Note: the PDK is modified. The flow below ran on ASAP7 with modified .lib files, in which the cells' delays, pin capacitances and power were randomly rescaled. The results are therefore not those of the original ASAP7. The other PDK files (.lef, .gds, wire RC) are unchanged.

File: src/rtl/barrel_sched.sv
// rtl/barrel_sched.sv - two-requester scheduler for a shared 6-stage pipelined barrel shifter
//
// Purpose: arbitrates two request streams onto one external pipelined
// shifter whose shift/rot inputs feed every stage. Operations sharing the
// current {shift, rot} stream back-to-back. A config change waits until
// every op in flight has passed the stages that read the config. Results
// come back in accept order, tagged to the requester that issued them.
//
// Ports:
//   clk, rst_n                 clock, asynchronous active-low reset
//   rX_valid / rX_ready        request handshake (accept = valid & ready)
//   rX_data, rX_shift, rX_rot  operand, shift amount, 1 = rotate / 0 = shift
//   rX_resp_valid              one-cycle result pulse for requester X
//   resp_data                  result (straight from sh_out)
//   sh_a, sh_shift, sh_rot     registered operand/config to the shifter
//   sh_out                     shifter result, LAT cycles after sh_a
//   busy                       any operation in flight
module barrel_sched #(
  parameter int LAT       = 6,
  parameter int MAX_BURST = 8
) (
  input  logic        clk,
  input  logic        rst_n,
  input  logic        r0_valid,
  output logic        r0_ready,
  input  logic [31:0] r0_data,
  input  logic [4:0]  r0_shift,
  input  logic        r0_rot,
  input  logic        r1_valid,
  output logic        r1_ready,
  input  logic [31:0] r1_data,
  input  logic [4:0]  r1_shift,
  input  logic        r1_rot,
  output logic        r0_resp_valid,
  output logic        r1_resp_valid,
  output logic [31:0] resp_data,
  output logic [31:0] sh_a,
  output logic [4:0]  sh_shift,
  output logic        sh_rot,
  input  logic [31:0] sh_out,
  output logic        busy
);

  localparam int QW = $clog2(LAT + 1);
  localparam int BW = $clog2(MAX_BURST + 1);

  typedef enum logic [1:0] {
    IDLE   = 2'd0,
    STREAM = 2'd1,
    DRAIN  = 2'd2
  } state_t;

  state_t        state, state_nxt;
  logic [LAT:0]  trk_v;
  logic [LAT:0]  trk_id;
  logic [QW-1:0] quiet;
  logic [BW-1:0] burst;
  logic          rr;

  logic          match0, match1, same_cfg;
  logic          m0, m1, n0, n1;
  logic          drain_ok;
  logic          gnt0, gnt1, acc, load, burst_clr, burst_inc;
  logic [31:0]   acc_data;
  logic [4:0]    acc_shift;
  logic          acc_rot;

  assign match0   = (r0_shift == sh_shift) && (r0_rot == sh_rot);
  assign match1   = (r1_shift == sh_shift) && (r1_rot == sh_rot);
  assign same_cfg = (r0_shift == r1_shift) && (r0_rot == r1_rot);
  assign m0       = r0_valid & match0;
  assign m1       = r1_valid & match1;
  assign n0       = r0_valid & ~match0;
  assign n1       = r1_valid & ~match1;

  // Once quiet reaches LAT-1 the youngest op is reading the config for the
  // last time this cycle, so a new config loaded at this edge is safe.
  assign drain_ok = (quiet >= QW'(LAT - 1));

  always_comb begin
    state_nxt = state;
    gnt0      = 1'b0;
    gnt1      = 1'b0;
    load      = 1'b0;
    burst_clr = 1'b0;
    case (state)
      IDLE: begin
        if (r0_valid && r1_valid) begin
          gnt0 = ~rr;
          gnt1 = rr;
        end else begin
          gnt0 = r0_valid;
          gnt1 = r1_valid;
        end
        if (r0_valid || r1_valid) begin
          load      = 1'b1;
          state_nxt = STREAM;
        end
      end
      STREAM: begin
        if ((n0 || n1) && (!(m0 || m1) || burst >= BW'(MAX_BURST))) begin
          state_nxt = DRAIN;
        end else if (m0 && m1) begin
          gnt0 = ~rr;
          gnt1 = rr;
        end else begin
          gnt0 = m0;
          gnt1 = m1;
        end
        if (!r0_valid && !r1_valid && !busy) state_nxt = IDLE;
      end
      DRAIN: begin
        if (!(n0 || n1)) begin
          state_nxt = STREAM;
        end else if (drain_ok) begin
          if (n0 && n1) begin
            gnt0 = ~rr;
            gnt1 = rr;
          end else begin
            gnt0 = n0;
            gnt1 = n1;
          end
          load      = 1'b1;
          burst_clr = 1'b1;
          state_nxt = STREAM;
        end
      end
      default: state_nxt = IDLE;
    endcase
  end

  // Ready is forced low while reset is held, even though the FSM sits in
  // IDLE where it would otherwise grant any valid request.
  assign r0_ready  = gnt0 & rst_n;
  assign r1_ready  = gnt1 & rst_n;
  assign acc       = gnt0 | gnt1;
  assign acc_data  = gnt1 ? r1_data  : r0_data;
  assign acc_shift = gnt1 ? r1_shift : r0_shift;
  assign acc_rot   = gnt1 ? r1_rot   : r0_rot;

  // The accepted op is the current config after this edge, so "the other
  // requester waits with a different config" is just a config mismatch.
  assign burst_inc = ((gnt0 & r1_valid) | (gnt1 & r0_valid)) & ~same_cfg;

  assign busy          = |trk_v;
  assign r0_resp_valid = trk_v[LAT] & ~trk_id[LAT];
  assign r1_resp_valid = trk_v[LAT] &  trk_id[LAT];
  assign resp_data     = sh_out;

  always_ff @(posedge clk or negedge rst_n) begin
    if (!rst_n) begin
      state    <= IDLE;
      trk_v    <= '0;
      trk_id   <= '0;
      quiet    <= '0;
      burst    <= '0;
      rr       <= 1'b0;
      sh_a     <= '0;
      sh_shift <= '0;
      sh_rot   <= 1'b0;
    end else begin
      state  <= state_nxt;
      trk_v  <= {trk_v[LAT-1:0], acc};
      trk_id <= {trk_id[LAT-1:0], gnt1};

      if (acc) begin
        quiet <= '0;
      end else if (quiet != QW'(LAT)) begin
        quiet <= quiet + QW'(1);
      end

      if (burst_clr) begin
        burst <= '0;
      end else if (acc) begin
        if (!burst_inc) begin
          burst <= '0;
        end else if (burst != BW'(MAX_BURST)) begin
          burst <= burst + BW'(1);
        end
      end

      if (acc) begin
        rr   <= ~rr;
        sh_a <= acc_data;
      end

      if (load) begin
        sh_shift <= acc_shift;
        sh_rot   <= acc_rot;
      end
    end
  end

endmodule

File: config.mk
export PLATFORM = asap7
export DESIGN_NAME = barrel_sched
export DESIGN_NICKNAME = d
export VERILOG_FILES = /design/src/rtl/barrel_sched.sv
export SDC_FILE = /design/constraint.sdc
export NUM_CORES = 1
export LEC_CHECK = 0
export BUFFER_PORTS_ARGS = -buffer_cell BUFx3_ASAP7_75t_R
export CAP_MARGIN = 15
export CORE_ASPECT_RATIO = 1.25
export CORE_MARGIN = 1.5
export CORE_UTILIZATION = 32
export CORNER = TC
export DETAILED_ROUTE_END_ITERATION = 8
export PLACE_DENSITY_LB_ADDON = 0.05
export SLEW_MARGIN = 20
export SYNTH_ARGS = -nofsm -noshare
export SYNTH_HDL_FRONTEND = slang
export SYNTH_SLANG_ARGS = --single-unit
export TC_NLDM_LIB_FILES = /design/modified/asap7sc7p5t_AO_RVT_TT_nldm_211120.lib /design/modified/asap7sc7p5t_INVBUF_RVT_TT_nldm_220122.lib /design/modified/asap7sc7p5t_OA_RVT_TT_nldm_211120.lib /design/modified/asap7sc7p5t_SIMPLE_RVT_TT_nldm_211120.lib /design/modified/asap7sc7p5t_SEQ_RVT_TT_nldm_220123.lib
File: constraint.sdc
# times in ps, capacitances in fF
create_clock -name clk -period 400 [get_ports clk]
set_clock_uncertainty 15 [all_clocks]
set_input_delay 0 -clock clk [delete_from_list [all_inputs] [get_ports clk]]
set_output_delay 0 -clock clk [all_outputs]
set_load 5 [all_outputs]
File: asap7_excerpts/config.mk
# Some lines of asap7/config.mk
# A value set with ?= is a default, which the design's own settings replace.
export DONT_USE_CELLS          = *x1p*_ASAP7* *xp*_ASAP7*
export DONT_USE_CELLS          += SDF* ICG*
export MIN_ROUTING_LAYER       ?= M2
export MIN_CLK_ROUTING_LAYER   ?= M4
export MAX_ROUTING_LAYER       ?= M7
File: asap7_excerpts/tech.lef
# Some lines of asap7/lef/asap7_tech_1x_201209.lef
LAYER M1
  TYPE ROUTING ;
  DIRECTION VERTICAL ;
  PITCH 0.036 ;
  WIDTH 0.018 ;
END M1
LAYER M2
  TYPE ROUTING ;
  DIRECTION HORIZONTAL ;
  WIDTH 0.018 ;
  PITCH 0.045 0.036 ;
END M2
LAYER M3
  TYPE ROUTING ;
  DIRECTION VERTICAL ;
  PITCH 0.036 ;
  WIDTH 0.018 ;
END M3
LAYER M4
  TYPE ROUTING ;
  DIRECTION HORIZONTAL ;
  PITCH 0.048 ;
  WIDTH 0.024 ;
END M4
LAYER M5
  TYPE ROUTING ;
  DIRECTION VERTICAL ;
  PITCH 0.048 ;
  WIDTH 0.024 ;
END M5
LAYER M6
  TYPE ROUTING ;
  DIRECTION HORIZONTAL ;
  PITCH 0.064 ;
  WIDTH 0.032 ;
END M6
LAYER M7
  TYPE ROUTING ;
  DIRECTION VERTICAL ;
  PITCH 0.064 ;
  WIDTH 0.032 ;
  TYPE ROUTING ;
  DIRECTION VERTICAL ;
END M7
# Some lines of asap7/lef/asap7sc7p5t_28_R_1x_220121a.lef
SITE asap7sc7p5t
  CLASS CORE ;
  SIZE 0.054 BY 0.270 ;
END asap7sc7p5t
File: asap7_excerpts/setRC.tcl
# Some lines of asap7/setRC.tcl
# Resistance in kohm and capacitance in fF, per um of wire. Final timing uses extracted values instead.
set_layer_rc -layer M2 -resistance 4.62311E-02 -capacitance 1.84542E-01
set_layer_rc -layer M3 -resistance 3.63251E-02 -capacitance 1.53955E-01
set_layer_rc -layer M4 -resistance 2.03083E-02 -capacitance 1.89434E-01
set_layer_rc -layer M5 -resistance 1.93005E-02 -capacitance 1.71593E-01
set_layer_rc -layer M6 -resistance 1.18619E-02 -capacitance 1.76146E-01
set_layer_rc -layer M7 -resistance 1.25311E-02 -capacitance 1.47030E-01
set_wire_rc -signal -resistance 3.23151E-02 -capacitance 1.73323E-01
set_wire_rc -clock -resistance 5.13971E-02 -capacitance 1.44549E-01
File: asap7_excerpts/modified/cells.lib
/* modified .lib: these are not the original PDK's values */
/* An excerpt, not the whole library; the values are the modified ones that the flow read. Cells:
   for some kinds of gate, the type with the most instances after synthesis of the first run. Some
   cells of the worst setup path after synthesis of the first run are included. Some of that path's
   arcs have their delay table, with only the index points near the path's slews and loads. Of an
   arc's conditions, only those that set its delay on the path are kept. The other tables are
   samples, cut to their first index points. Units and nominal conditions, the same in each file,
   are given once. Other cells, attributes and tables are omitted. */
/* /design/modified/asap7sc7p5t_AO_RVT_TT_nldm_211120.lib (modified) */
library (asap7sc7p5t_AO_RVT_TT_nldm_211120) {
  delay_model : table_lookup;
  capacitive_load_unit (1,ff);
  leakage_power_unit : "1pW";
  time_unit : "1ps";
  voltage_unit : "1V";
  nom_voltage : 0.7;
  lu_table_template (delay_template_7x7_x1) {
    variable_1 : input_net_transition;
    variable_2 : total_output_net_capacitance;
  }
  cell (AO21x1_ASAP7_75t_R) {
    area : 0.08748;
    leakage_power () {
      value : 129.826;
    }
    pin (Y) {
      direction : output;
      function : "(A1 * A2) + (B)";
      max_capacitance : 46.08;
    }
    pin (A1) {
      direction : input;
      capacitance : 0.517103;
    }
    pin (A2) {
      direction : input;
      capacitance : 0.530119;
    }
    pin (B) {
      direction : input;
      capacitance : 0.530785;
    }
  }
  cell (AO31x2_ASAP7_75t_R) {
    area : 0.23328;
    pin (Y) {
      direction : output;
      function : "(A1 * A2 * A3) + (B)";
      max_capacitance : 92.16;
      timing () {
        related_pin : "A1";
        timing_sense : positive_unate;
        timing_type : combinational;
        cell_rise (delay_template_7x7_x1) {
          index_1 ("10, 20, 40");
          index_2 ("2.88, 5.76, 11.52");
          values ( \
            "22.5159, 28.1134, 38.4996", \
            "25.1502, 30.7401, 41.1242", \
            "29.4972, 35.185, 45.618" \
          );
        }
      }
    }
    pin (A1) {
      direction : input;
      capacitance : 1.03003;
    }
    pin (A2) {
      direction : input;
      capacitance : 0.958774;
    }
    pin (A3) {
      direction : input;
      capacitance : 0.949205;
    }
    pin (B) {
      direction : input;
      capacitance : 0.847951;
    }
  }
}
/* /design/modified/asap7sc7p5t_INVBUF_RVT_TT_nldm_220122.lib (modified) */
library (asap7sc7p5t_INVBUF_RVT_TT_nldm_211120) {
  lu_table_template (delay_template_7x7_x1) {
    variable_1 : input_net_transition;
    variable_2 : total_output_net_capacitance;
  }
  cell (BUFx2_ASAP7_75t_R) {
    area : 0.0729;
    leakage_power () {
      value : 219.646;
    }
    pin (Y) {
      direction : output;
      function : "A";
      max_capacitance : 92.16;
    }
    pin (A) {
      direction : input;
      capacitance : 0.550307;
    }
  }
  cell (BUFx3_ASAP7_75t_R) {
    area : 0.08748;
    pin (Y) {
      direction : output;
      function : "A";
      max_capacitance : 92.16;
      timing () {
        related_pin : "A";
        timing_sense : positive_unate;
        timing_type : combinational;
        cell_rise (delay_template_7x7_x1) {
          index_1 ("20, 40");
          index_2 ("5.76, 11.52");
          values ( \
            "26.6914, 34.4136", \
            "32.0062, 39.8257" \
          );
        }
      }
    }
    pin (A) {
      direction : input;
      capacitance : 0.648478;
    }
  }
  cell (INVx1_ASAP7_75t_R) {
    area : 0.04374;
    leakage_power () {
      value : 73.6687;
    }
    pin (Y) {
      direction : output;
      function : "!A";
      max_capacitance : 46.08;
      timing () {
        related_pin : "A";
        timing_sense : negative_unate;
        timing_type : combinational;
        cell_rise (delay_template_7x7_x1) {
          index_1 ("5, 10, 20");
          index_2 ("0.72, 1.44");
          values ( \
            "3.93708, 5.60951", \
            "4.95864, 6.62106", \
            "6.60812, 8.7031" \
          );
        }
      }
    }
    pin (A) {
      direction : input;
      capacitance : 0.880298;
    }
  }
}
/* /design/modified/asap7sc7p5t_OA_RVT_TT_nldm_211120.lib (modified) */
library (asap7sc7p5t_OA_RVT_TT_nldm_211120) {
  lu_table_template (delay_template_7x7_x1) {
    variable_1 : input_net_transition;
    variable_2 : total_output_net_capacitance;
  }
  power_lut_template (power_template_7x7_x1) {
    variable_1 : input_transition_time;
    variable_2 : total_output_net_capacitance;
  }
  cell (OA31x2_ASAP7_75t_R) {
    area : 0.2187;
    leakage_power () {
      value : 309.618;
    }
    pin (Y) {
      direction : output;
      function : "(A1 * B1) + (A2 * B1) + (A3 * B1)";
      max_capacitance : 92.16;
      timing () {
        related_pin : "A3";
        timing_sense : positive_unate;
        timing_type : combinational;
        cell_rise (delay_template_7x7_x1) {
          index_1 ("10, 20, 40");
          index_2 ("1.44, 2.88, 5.76");
          values ( \
            "22.4553, 25.7883, 31.4085", \
            "24.9867, 28.2867, 33.9076", \
            "29.8888, 33.2199, 38.8468" \
          );
        }
      }
      internal_power () {
        related_pin : "B1";
        when : "(!A1 * !A2 * A3)";
        rise_power (power_template_7x7_x1) {
          index_1 ("5, 10");
          index_2 ("1.44, 2.88, 5.76");
          values ( \
            "0.187399, 0.194396, 0.203234", \
            "0.184774, 0.191956, 0.200731" \
          );
        }
      }
    }
    pin (A1) {
      direction : input;
      capacitance : 1.03165;
    }
    pin (A2) {
      direction : input;
      capacitance : 1.03699;
    }
    pin (A3) {
      direction : input;
      capacitance : 1.24446;
    }
    pin (B1) {
      direction : input;
      capacitance : 0.587106;
    }
  }
}
/* /design/modified/asap7sc7p5t_SIMPLE_RVT_TT_nldm_211120.lib (modified) */
library (asap7sc7p5t_SIMPLE_RVT_TT_nldm_211120) {
  lu_table_template (delay_template_7x7_x1) {
    variable_1 : input_net_transition;
    variable_2 : total_output_net_capacitance;
  }
  power_lut_template (power_template_7x7_x1) {
    variable_1 : input_transition_time;
    variable_2 : total_output_net_capacitance;
  }
  cell (AND2x2_ASAP7_75t_R) {
    area : 0.08748;
    leakage_power () {
      value : 113.837;
    }
    pin (Y) {
      direction : output;
      function : "(A * B)";
      max_capacitance : 92.16;
      internal_power () {
        related_pin : "B";
        rise_power (power_template_7x7_x1) {
          index_1 ("5, 10, 20");
          index_2 ("1.44, 2.88, 5.76");
          values ( \
            "0.148832, 0.15557, 0.16247", \
            "0.145958, 0.152622, 0.159679", \
            "0.14078, 0.144647, 0.150802" \
          );
        }
      }
    }
    pin (A) {
      direction : input;
      capacitance : 0.633157;
    }
    pin (B) {
      direction : input;
      capacitance : 0.689482;
    }
  }
  cell (AND2x4_ASAP7_75t_R) {
    area : 0.1458;
    pin (Y) {
      direction : output;
      function : "(A * B)";
      max_capacitance : 184.32;
      timing () {
        related_pin : "A";
        timing_sense : positive_unate;
        timing_type : combinational;
        cell_rise (delay_template_7x7_x1) {
          index_1 ("20, 40, 80");
          index_2 ("2.88, 5.76");
          values ( \
            "21.8634, 25.3418", \
            "25.4848, 29.0726", \
            "30.715, 34.3537" \
          );
        }
      }
    }
    pin (A) {
      direction : input;
      capacitance : 1.33989;
    }
    pin (B) {
      direction : input;
      capacitance : 1.29221;
    }
  }
  cell (AND4x2_ASAP7_75t_R) {
    area : 0.11664;
    pin (Y) {
      direction : output;
      function : "(A * B * C * D)";
      max_capacitance : 92.16;
      timing () {
        related_pin : "B";
        timing_sense : positive_unate;
        timing_type : combinational;
        cell_rise (delay_template_7x7_x1) {
          index_1 ("5, 10");
          index_2 ("1.44, 2.88, 5.76, 11.52");
          values ( \
            "33.2325, 37.828, 45.2855, 57.9287", \
            "34.2955, 38.8793, 46.3473, 58.9962" \
          );
        }
      }
    }
    pin (A) {
      direction : input;
      capacitance : 0.778274;
    }
    pin (B) {
      direction : input;
      capacitance : 0.722013;
    }
    pin (C) {
      direction : input;
      capacitance : 0.718775;
    }
    pin (D) {
      direction : input;
      capacitance : 0.741219;
    }
  }
  cell (NAND2x1_ASAP7_75t_R) {
    area : 0.08748;
    leakage_power () {
      value : 125.905;
    }
    pin (Y) {
      direction : output;
      function : "(!A) + (!B)";
      max_capacitance : 46.08;
      timing () {
        related_pin : "A";
        timing_sense : negative_unate;
        timing_type : combinational;
        cell_rise (delay_template_7x7_x1) {
          index_1 ("5, 10");
          index_2 ("0.72, 1.44");
          values ( \
            "7.8866, 10.1394", \
            "9.1903, 11.517" \
          );
        }
      }
    }
    pin (A) {
      direction : input;
      capacitance : 1.36645;
    }
    pin (B) {
      direction : input;
      capacitance : 1.36666;
    }
  }
  cell (NOR2x1_ASAP7_75t_R) {
    area : 0.08748;
    leakage_power () {
      value : 100.117;
    }
    pin (Y) {
      direction : output;
      function : "(!A * !B)";
      max_capacitance : 46.08;
      timing () {
        related_pin : "A";
        timing_sense : negative_unate;
        timing_type : combinational;
        cell_rise (delay_template_7x7_x1) {
          index_1 ("5, 10");
          index_2 ("0.72, 1.44");
          values ( \
            "5.60268, 7.29635", \
            "6.51035, 8.2174" \
          );
        }
      }
    }
    pin (A) {
      direction : input;
      capacitance : 1.3218;
    }
    pin (B) {
      direction : input;
      capacitance : 1.34268;
    }
  }
  cell (OR2x2_ASAP7_75t_R) {
    area : 0.08748;
    leakage_power () {
      value : 124.654;
    }
    pin (Y) {
      direction : output;
      function : "(A) + (B)";
      max_capacitance : 92.16;
      timing () {
        related_pin : "A";
        timing_sense : positive_unate;
        timing_type : combinational;
        cell_rise (delay_template_7x7_x1) {
          index_1 ("5, 10");
          index_2 ("1.44, 2.88");
          values ( \
            "10.6534, 12.5959", \
            "11.6692, 13.6209" \
          );
        }
      }
    }
    pin (A) {
      direction : input;
      capacitance : 0.547254;
    }
    pin (B) {
      direction : input;
      capacitance : 0.562425;
    }
  }
  cell (TIEHIx1_ASAP7_75t_R) {
    area : 0.04374;
    leakage_power () {
      value : 0.982053;
    }
    pin (H) {
      direction : output;
      function : "1";
    }
  }
  cell (XOR2x2_ASAP7_75t_R) {
    area : 0.16038;
    leakage_power () {
      value : 323.048;
    }
    pin (Y) {
      direction : output;
      function : "(A * !B) + (!A * B)";
      max_capacitance : 92.16;
      timing () {
        related_pin : "A";
        timing_sense : negative_unate;
        timing_type : combinational;
        when : "B";
        cell_rise (delay_template_7x7_x1) {
          index_1 ("10, 20, 40, 80");
          index_2 ("1.44, 2.88, 5.76");
          values ( \
            "18.9269, 21.0577, 24.7097", \
            "20.7503, 22.8583, 26.5041", \
            "23.6519, 25.7809, 29.4294", \
            "27.8414, 29.9593, 33.6012" \
          );
        }
      }
    }
    pin (A) {
      direction : input;
      capacitance : 1.19709;
    }
    pin (B) {
      direction : input;
      capacitance : 1.26364;
    }
  }
}
/* /design/modified/asap7sc7p5t_SEQ_RVT_TT_nldm_220123.lib (modified) */
library (asap7sc7p5t_SEQ_RVT_TT_nldm_220123) {
  lu_table_template (delay_template_7x7) {
    variable_1 : input_net_transition;
    variable_2 : total_output_net_capacitance;
  }
  power_lut_template (passive_power_template_7x1) {
    variable_1 : input_transition_time;
  }
  cell (DFFASRHQNx1_ASAP7_75t_R) {
    area : 0.37908;
    leakage_power () {
      value : 288.555;
    }
    pin (QN) {
      direction : output;
      function : "IQN";
      max_capacitance : 46.08;
      timing () {
        related_pin : "CLK";
        timing_sense : non_unate;
        timing_type : rising_edge;
        cell_fall (delay_template_7x7) {
          index_1 ("5, 10, 20");
          index_2 ("1.44, 2.88, 5.76");
          values ( \
            "37.7865, 43.6905, 52.4194", \
            "38.9076, 44.8145, 53.5434", \
            "41.091, 46.999, 55.7295" \
          );
        }
      }
    }
    pin (CLK) {
      direction : input;
      capacitance : 0.592511;
      internal_power () {
        when : "(!D * !RESETN * !SETN * !QN)";
        rise_power (passive_power_template_7x1) {
          index_1 ("5, 10, 20");
          values ( \
            "0.261674, 0.258826, 0.254043" \
          );
        }
      }
    }
    pin (D) {
      direction : input;
      capacitance : 0.718949;
    }
    pin (RESETN) {
      direction : input;
      capacitance : 0.946931;
    }
    pin (SETN) {
      direction : input;
      capacitance : 1.3817;
    }
    ff (IQN,IQNN) {
      clear : "!SETN";
      clocked_on : "CLK";
      next_state : "!D";
      preset : "!RESETN";
    }
  }
}
The following results are with the modified .lib, not the original.
# --- Word-level counts from Yosys, hierarchy flattened ---
# Index checks and enable logic that the tools add are counted.
word_totals:
  regBits: 62
  inputBits: 112
  out_inout_bits: 75
  word_cells: 102
op_classes:
  add_sub_neg: 2
  magnitude_cmp: 2
  eq_ne: 14
  muxes: 34
  bitwise: 18
  reduce_logical: 23
op_table:
  columns: ["cell", "n"]
  rows:
  - ["32-bit two-way mux", 1]
  - ["1-bit two-way mux", 17]
  - ["4-bit two-way mux", 4]
  - ["5-bit equality test", 3]
  - ["1-bit bitwise AND", 11]
  - ["2-bit two-way mux", 5]
  - ["1-bit logical AND", 9]
  - ["3-bit inequality test (second input constant)", 3]
  - ["7-bit OR reduction", 1]
  - ["3-bit two-way mux", 2]
  - ["1-bit case mux with 3 select lines", 2]
  - ["2-bit case mux with 3 select lines", 1]
  - ["5-bit two-way mux", 1]
  - ["1-bit inverter", 5]
  - ["4-bit by 1-bit adder with 4-bit output (second input constant)", 1]
  - ["4-bit >= comparator (second input constant)", 1]
  - ["1-bit logical NOT", 4]
  - ["1-bit logical OR", 4]
  - ["4-bit inequality test (second input constant)", 1]
  - ["2-bit nonzero test", 2]
  - ["3-bit by 1-bit adder with 3-bit output (second input constant)", 1]
  - ["1-bit equality test", 3]
  - ["3-bit >= comparator (second input constant)", 1]
  - ["3-bit by 2-bit inequality test with 1-bit output (second input constant)", 1]
  - ["8 further kinds", 9]

# --- Logic depth before layout (Yosys ltp) ---
# Gate-level depths: netlist of the first run.
logic_depth:
  depth_word: 15
  mapped_depth: 10

# --- Least setup slack after synthesis of the first run ---
# Ideal clock, no wire load.
synth_timing:
  path_type: "reg-to-reg"
  from: "register sh_shift[2]"
  to: "register sh_a[13]"
  setup_time_ps: 12.3
  arrival_ps: 271.1
  required_ps: 372.7
  path_slack_ps: 101.6
  path_stages_with_launch: 9
  path_buffers: 1
  synth_period_minus_slack_ps: 298.4
  path_cell_list: "DFFASRHQNx1 XOR2x2 AND4x2 AND2x4 AO221x2 AO31x2 BUFx3 AND2x2 OA31x2"
synth_between:
  elab_chain_cells: 10
synth_lines:
  columns: ["element", "line_no", "source"]
  rows:
  - ["start: declaration", "38", "output logic [4:0] sh_shift,"]
  - ["start signal: assignment", "188", "sh_shift <= acc_shift;"]
  - ["5-bit equality test, on equally long branches", "68, 69", null]
  - ["1-bit logical AND, on equally long branches", "68, 69", null]
  - ["1-bit inverter (tied with other cells)", "73", "assign n0 = r0_valid & ~match0;"]
  - ["1-bit bitwise AND (tied with other cells)", "73", null]
  - ["1-bit logical AND / 1-bit logical NOT (equally long branches)", "116, 101", null]
  - ["1-bit two-way mux / 1-bit logical OR (equally long branches)", "116, 101", null]
  - ["1-bit two-way mux / 1-bit logical AND (equally long branches)", "115, 101", null]
  - ["1-bit two-way mux, on equally long branches", "113, 101", null]
  - ["1-bit case mux with 3 select lines", "86", "case (state)"]
  - ["32-bit two-way mux / 1-bit bitwise OR (equally long branches)", "137, 136", null]
  - ["end signal: assignment", "184", "sh_a <= acc_data;"]
  - ["end: declaration", "37", "output logic [31:0] sh_a,"]
# Several ways; a longest one is shown, not always the timed one.
# A chain may end at the register's enable or synchronous reset.

# --- Final worst setup path of the first run ---
layout_timing:
  from: "register sh_shift[4]"
  to: "register sh_shift[0]"
layout_between:
  elab_chain_cells: 10
layout_lines:
  columns: ["element", "line_no", "source"]
  rows:
  - ["5-bit equality test, on equally long branches", "68, 69", null]
  - ["1-bit logical AND, on equally long branches", "68, 69", null]
  - ["1-bit inverter (tied with other cells)", "73", null]
  - ["1-bit bitwise AND (tied with other cells)", "73", null]
  - ["1-bit logical AND / 1-bit logical NOT (equally long branches)", "116, 101", null]
  - ["1-bit two-way mux / 1-bit logical OR (equally long branches)", "116, 101", null]
  - ["1-bit two-way mux / 1-bit logical AND (equally long branches)", "115, 101", null]
  - ["1-bit two-way mux, on equally long branches", "113, 101", null]
  - ["1-bit case mux with 3 select lines", "86", null]
  - ["5-bit two-way mux", "138", "assign acc_shift = gnt1 ? r1_shift : r0_shift;"]
# Several ways; a longest one is shown, not always the timed one.

# --- Use of the excerpt's cells after synthesis of the first run ---
synth_cells_by_type:
  columns: ["cell_type", "n", "area_um2"]
  rows:
  - ["INVx1", 70, 3.062]
  - ["DFFASRHQNx1", 62, 23.503]
  - ["AND2x2", 55, 4.811]
  - ["BUFx2", 39, 2.843]
  - ["OA31x2", 33, 7.217]
  - ["OR2x2", 32, 2.799]
  - ["NOR2x1", 29, 2.537]
  - ["NAND2x1", 19, 1.662]
  - ["XOR2x2", 16, 2.566]
  - ["BUFx3", 10, 0.875]
  - ["AO21x1", 8, 0.700]
  - ["AO31x2", 6, 1.400]
  - ["AND2x4", 1, 0.146]
  - ["AND4x2", 1, 0.117]
  - ["TIEHIx1", 1, 0.044]
  - ["other types (25)", 58, 7.698]
  - ["total", 440, 61.980]

# --- Cell delays on the worst setup path before layout of the first run ---
# Ideal clock, no wire load.
synth_launch:
  path_type: "reg-to-reg"
  launch_clk_at_ps: 0.0
synth_arcs:
  columns: ["cell_type", "arc", "edges", "input_slew_ps", "fanout", "load_cap_fF", "cell_delay_ps", "out_arrival_ps"]
  rows:
  - ["DFFASRHQNx1", "CLK -> QN", "rise -> fall", 0.0, 4, 4.59, 47.8, 47.8]
  - ["XOR2x2", "A -> Y", "fall -> rise", 31.9, 2, 2.09, 23.4, 71.2]
  - ["AND4x2", "B -> Y", "rise -> rise", 8.8, 4, 3.95, 41.4, 112.6]
  - ["AND2x4", "A -> Y", "rise -> rise", 27.2, 3, 1.88, 22.0, 134.5]
  - ["AO221x2", "A2 -> Y", "rise -> rise", 9.5, 3, 3.11, 32.6, 167.1]
  - ["AO31x2", "A1 -> Y", "rise -> rise", 19.8, 5, 5.13, 29.5, 196.6]
  - ["BUFx3", "A -> Y", "rise -> rise", 25.2, 10, 6.89, 29.6, 226.2]
  - ["AND2x2", "B -> Y", "rise -> rise", 24.2, 1, 1.24, 23.9, 250.1]
  - ["OA31x2", "A3 -> Y", "rise -> rise", 10.9, 1, 0.72, 21.0, 271.1]
synth_capture:
  arrival_ps: 271.1
  required_ps: 372.7
  path_slack_ps: 101.6

The following results are with the modified .lib, not the original.
==> metrics.yaml, run 1 <==
route:
  wl_um: 1680
  vias: 5324
  routedWlPerCell_um: 1.71
  dr_wl_m3_um: 805
  m4_length_um: 117
  drt_iter0_drc: 53
  wl_m2_um: 647
  route.detailed.drc: 0
  dr.pass1.iters: 3
  ant_nets: 0
  vias_per_cell: 5.43
worst_setup_path:
  critPathLaunch: "sh_shift[4]$_DFFE_PN0P_"
  cp_num_buf_inv: 4
  start_kind: "flip-flop"
  crit_fanout: 38
  cp_data_arrival_time_ps: 421
  slowest_stage: "BUFx3"
  path_delay_family: "buffers and inverters"
  cp_data_required_time_ps: 437
  crit_chain: "BUFx3, XNOR2x2, AO221x1, OR5x1, AO32x1, OAI21x1, BUFx3, AND2x2, BUFx2, OA31x2, BUFx2"
  timing.rr.start: "sh_shift[4]$_DFFE_PN0P_"
  rrSetupSlack_ps: 15
  critical_path.max_stage_delay_ps: 63
  worst-setup-path-type: "flip-flop to flip-flop"
  crit_path_end_kind: "flip-flop"
worst_hold_path:
  hp-class: "input pin to asynchronous set/reset pin"
floorplanning:
  die_w_um: 15.4
  fp.dieH_um: 18.6
  io_pins: 187
  initial_core_util_pct: 32.4
  num_rows: 57
  core_sq_um: 191
  dieArea_sq_um: 287
finish:
  drive_gt1_share_pct: 67.0
  n_antenna_cell: 0
  area_growth_syn_to_layout_pct: 55.5
  final_area_sq_um: 96.4
  final_common_cell: "BUFx2"
  num-nets-final: 973
  final_cell_mix: "BUFx2 (270), BUFx3 (132), INVx1 (70)"
logic_synthesis:
  yosys_warnings: 1
  syn_area_sq_um: 62.0
  async_flop_share_pct: 100
  synth_comb_area_leader: "simple AND/OR/NAND/NOR gates"
  synth-simple-area-share_pct: 22.7
  synth_fa_ha_area_share_pct: 0
  syn_inst: 440
  synth_compound_area_share_pct: 19.8
  syn_avg_cell_area_sq_um: 0.141
  ys_ff_latch: 62
  synth_seq_area_share_pct: 37.9
  synthXorXnorAreaFrac_pct: 6.30
  synthFlopType: "DFFASRHQNx1"
  synth.distinct_cells: 40
sta:
  hold_viol_final: 1
  fin_tns_setup_ps: 0
  rsz0062_at_grt: "no"
  slew_headroom_pct: 41.0
  worst_slack_ps: 15.4
  period_share_pct: 96.1
  max_freq_ghz: 2.60
  setup_viol: 0
  hold_ws_ps: -0.258
  worstMarginPinSlew_ps: 189
  period_minus_slack_ps: 385
  slew_violations: 0
power_and_ir_drop:
  switching_share_pct: 41.4
  leakage_nw: 103
  power_density_nw_per_um2: 15200
  irDropWorstVdd_mv: 2.90
  switching_power_mw: 0.606
  seqPwrFrac_pct: 26.3
  totalPowerFinal_mw: 1.47
  p_clk_share_pct: 10.6
  comb_power_share_pct: 63.1
  internal_power_mw: 0.859
clocking:
  clockRootBuffer: "BUFx4"
  h-tree-depth: 3
  insertion_delay_ps: 63
  cts_tree: "done"
  clockBufferDepth: 2
  clock-sinks: 62
  cts_made_buffers: 9
  clkTransAtPathRegs_ps: 23
placed_design:
  gp_congestion: 0.533
  dp_hpwl_um: 1090
  place_ws_ps: 58.0
  placed_cell_area_sq_um: 74.4
  io_buffers: 122
outcome:
  status: "finished with violations"
  violations: "hold timing"
grt:
  grt_pass1_wl_um: 2410
  grt_overflow: 0
  grt_max_degree: 39
  grt_pass1_vias: 4767
  track_usage_pct: 6.55
job:
  maxCapViolations: 0
[cell type report]
type                       instances  area, sq um
clock buffer                      16         1.76
fill                            1060         94.7
inverter                          71         3.12
multi-input combinational        250         30.3
sequential                        62         23.5
tap                              114         3.32
tie                               62         2.71
timing repair buffer             405         31.7
[synthesized netlist by cell type (2+ instances only)]
cell | count | share of area [%]
INVx1 | 70 | 4.9
DFFASRHQNx1 | 62 | 38
AND2x2 | 55 | 7.8
BUFx2 | 39 | 4.6
OA31x2 | 33 | 12
OR2x2 | 32 | 4.5
NOR2x1 | 29 | 4.1
NAND2x1 | 19 | 2.7
XOR2x2 | 16 | 4.1
BUFx3 | 10 | 1.4
AO21x1 | 8 | 1.1
AND3x1 | 6 | 0.85
AO31x2 | 6 | 2.3
OR3x1 | 6 | 0.85
AND4x1 | 4 | 0.66
AO32x1 | 4 | 0.75
OA211x2 | 4 | 0.75
XNOR2x2 | 4 | 1.0
XOR2x1 | 4 | 1.1
AO22x1 | 3 | 0.64
BUFx12f | 3 | 1.3
BUFx6f | 3 | 0.71
OA21x2 | 2 | 0.33
OAI21x1 | 2 | 0.38
[state kept, by name, summed over array words and instances (netlist names)]
register and count:
trk_id 7, quiet 3, rr 1, burst 4, state 2, sh_a 32
trk_v 7, sh_rot 1, sh_shift 5
[layer usage]
metal	vias to the layer above	part of all wire (%)	GRT usage (%)
M7	-	0	0
M6	0	0	0.149
M5	0	6.5	3.09
M4	109	7.0	1.89
M3	287	48	13.1
M2	2797	39	13.9
M1	2131	-	-
[repair_timing]
item / 4_1_cts / 5_1_grt
endpoints found under the setup margin: 0 / 1
hold buffers: 142 / 128
hold endpoints to repair: 109 / 76
setup buffers: 0 / 6
gates resized for setup: 0 / 1
[power by group through the flow]
stage	clock (mW)	combinational [mW]	sequential [mW]
after floorplan	0	0.644	0.367
after global placement	0	0.749	0.393
after detailed placement	0	0.750	0.394
after CTS	0.160	0.869	0.389
after global routing	0.166	0.964	0.391
final	0.156	0.925	0.385
[per-stage QoR]
stage	std cells	utilization [%]
final	980	50.4
after global routing	980	50.4
after CTS	846	45.2
after detailed placement	688	38.9
after global placement	688	38.9
after floorplan	501	-
[worst paths after layout]
kind                                            to  cells after the start
max                        sh_shift[0]$_DFFE_PN0P_                     11
min                           sh_a[25]$_DFFE_PN0P_                      4
min reg2reg                    trk_id[3]$_DFF_PN0_                      1
min in group clk                sh_rot$_DFFE_PN0P_                      5
max reg2reg                sh_shift[0]$_DFFE_PN0P_                     11
max in group asynchronous     sh_a[28]$_DFFE_PN0P_                      4
[worst reg2reg max path, stage delays in order (launching register included)]
cell	delay (ps)
DFFASRHQNx1	54
BUFx3	26
XNOR2x2	19
AO221x1	26
OR5x1	29
AO32x1	28
OAI21x1	18
BUFx3	63
AND2x2	39
BUFx2	19
OA31x2	21
BUFx2	17
[logic make-up (layout without fill, tap and decap cells)]
logic type / after synthesis / after routing
compound gates: 69 / 69
other cells: 1 / 62
xor+xnor: 24 / 24
buf+inv: 127 / 492
flops: 62 / 62
simple gates: 157 / 157
No activity file was read; power rests on OpenSTA's default activity.
==> inputs of run 2 (changes only) <==
clock period = 360 ps   (was 400 ps; I/O delays follow)
The following results are with the modified .lib, not the original.
==> metrics.yaml, run 2 (synthesized netlist as in run 1, its figures left out) <==
sta:
  worst_slack_ps: 9.00
  period_minus_slack_ps: 351
  hold_viol_final: 0
  worstMarginPinSlew_ps: 172
  max_freq_ghz: 2.85
  slew_headroom_pct: 46.3
  period_share_pct: 97.5
  fin_tns_setup_ps: 0
  setup_viol: 0
  rsz0062_at_grt: "no"
  slew_violations: 0
clocking:
  cts_tree: "done"
  cts_made_buffers: 9
  h-tree-depth: 3
  insertion_delay_ps: 65
  clockRootBuffer: "BUFx4"
  clockBufferDepth: 2
  clkTransAtPathRegs_ps: 26
  clock-sinks: 62
worst_setup_path:
  slowest_stage: "BUFx4"
  cp_data_required_time_ps: 397
  crit_path_end_kind: "flip-flop"
  worst-setup-path-type: "flip-flop to flip-flop"
  critical_path.max_stage_delay_ps: 61
  crit_fanout: 38
  start_kind: "flip-flop"
  cp_data_arrival_time_ps: 388
  path_delay_family: "compound AO/OA/AOI/OAI gates"
  crit_chain: "BUFx3, XNOR2x2, AO221x1, OR5x1, AO32x1, OAI21x1, BUFx4, AND2x2, OA31x2"
  cp_num_buf_inv: 2
power_and_ir_drop:
  power_density_nw_per_um2: 15800
  totalPowerFinal_mw: 1.56
  leakage_nw: 108
  irDropWorstVdd_mv: 3.92
finish:
  num-nets-final: 1000
  drive_gt1_share_pct: 68.0
  regMostFlops: "sh_a"
  area_growth_syn_to_layout_pct: 59.6
  final_cell_mix: "BUFx2 (281), BUFx3 (142), INVx1 (70)"
  final_area_sq_um: 98.9
  n_antenna_cell: 0
  final_common_cell: "BUFx2"
  largest_register_ffs: 32
  top_regs: "sh_a: 32 flops, trk_id: 7 flops, trk_v: 7 flops"
  final_cells: 1007
placed_design:
  placed_cell_area_sq_um: 74.6
  place_ws_ps: 25.1
  placedCellCount: 689
  dp_hpwl_um: 1080
  io_buffers: 122
  gp_congestion: 0.528
route:
  route.detailed.drc: 0
  ant_nets: 0
  routedWlPerCell_um: 1.75
  vias_per_cell: 5.42
  dr.pass1.iters: 2
  wl_um: 1770
  drt_iter0_drc: 62
  vias: 5455
worst_hold_path:
  hp-class: "input pin to asynchronous set/reset pin"
floorplanning:
  io_pins: 187
  core_sq_um: 191
  dieArea_sq_um: 287
  fp.dieH_um: 18.6
  num_rows: 57
  initial_core_util_pct: 32.4
  die_w_um: 15.4
outcome:
  status: "complete, no violations"
grt:
  track_usage_pct: 6.88
  grt_overflow: 0
  grt_max_degree: 39
  grt_pass1_vias: 4985
  grt_pass1_wl_um: 2510
job:
  maxCapViolations: 0
==> run 2: cell count changes in the layout (fill, tap and decap cells not counted), sizes merged <==
cell / before / now
INV: 71 / 77
BUF: 421 / 442
==> run 2: per-stage QoR <==
stage / util, % / hold slack, ps
2_1_floorplan: - / -28.8
3_3_place_gp: 39.0 / -14.9
3_5_place_dp: 39.0 / -14.9
4_1_cts: 46.0 / -49.1
5_1_grt: 51.7 / 0.0727
6_report: 51.7 / 0.0656
==> run 2: where the power goes <==
| part | total, mW | switching (mW) | leakage, nW | internal, mW |
|---|---|---|---|---|
| clock | 0.168 | 0.0974 | 3.11 | 0.0703 |
| sequential | 0.426 | 0.0987 | 10.7 | 0.328 |
| combinational | 0.971 | 0.476 | 94.4 | 0.495 |
| total | 1.56 | 0.672 | 108 | 0.893 |
==> run 2: final cells by class <==
class,instances,area [sq um]
Fill cell,1041,92.2
Multi-Input combinational cell,250,30.3
Tap cell,114,3.32
Sequential cell,62,23.5
Tie cell,62,2.71
Timing Repair Buffer,432,34.4
Clock inverter,6,0.394
Inverter,71,3.13
Clock buffer,10,1.24
==> run 2: per-layer routing <==
| layer | track usage, % | routed length [um] | up-vias |
|---|---|---|---|
| M7 | 0 | 0 | - |
| M6 | 0 | 0 | 0 |
| M5 | 3.16 | 114 | 0 |
| M4 | 2.62 | 128 | 108 |
| M3 | 13.4 | 856 | 258 |
| M2 | 14.6 | 668 | 2904 |
| M1 | - | - | 2185 |
==> run 2: path summary, 6_finish.rpt <==
check | start | to | slack (ps) | cells past startpoint
max in group asynchronous | rst_n | sh_shift[0]$_DFFE_PN0P_ | 261 | 5
max reg2reg | sh_shift[4]$_DFFE_PN0P_ | sh_shift[0]$_DFFE_PN0P_ | 9 | 9
min reg2reg | trk_id[5]$_DFF_PN0_ | trk_id[6]$_DFF_PN0_ | 12 | 1
min | rst_n | sh_a[25]$_DFFE_PN0P_ | 0.07 | 5
min in group clk | r1_shift[4] | sh_shift[4]$_DFFE_PN0P_ | 2 | 5
max | sh_shift[4]$_DFFE_PN0P_ | sh_shift[0]$_DFFE_PN0P_ | 9 | 9
==> run 2: tightest hold or removal path: cells and delay by family <==
family                 cells  cell delay [ps]
buffers and inverters      5              100
==> run 2: what timing repair did <==
item	CTS	global route
gates cloned	1	0
endpoints found under the hold margin	106	34
pin swaps	1	1
setup buffers	8	12
hold buffers	145	136
gates resized for setup	4	2
endpoints found under the setup margin	1	10
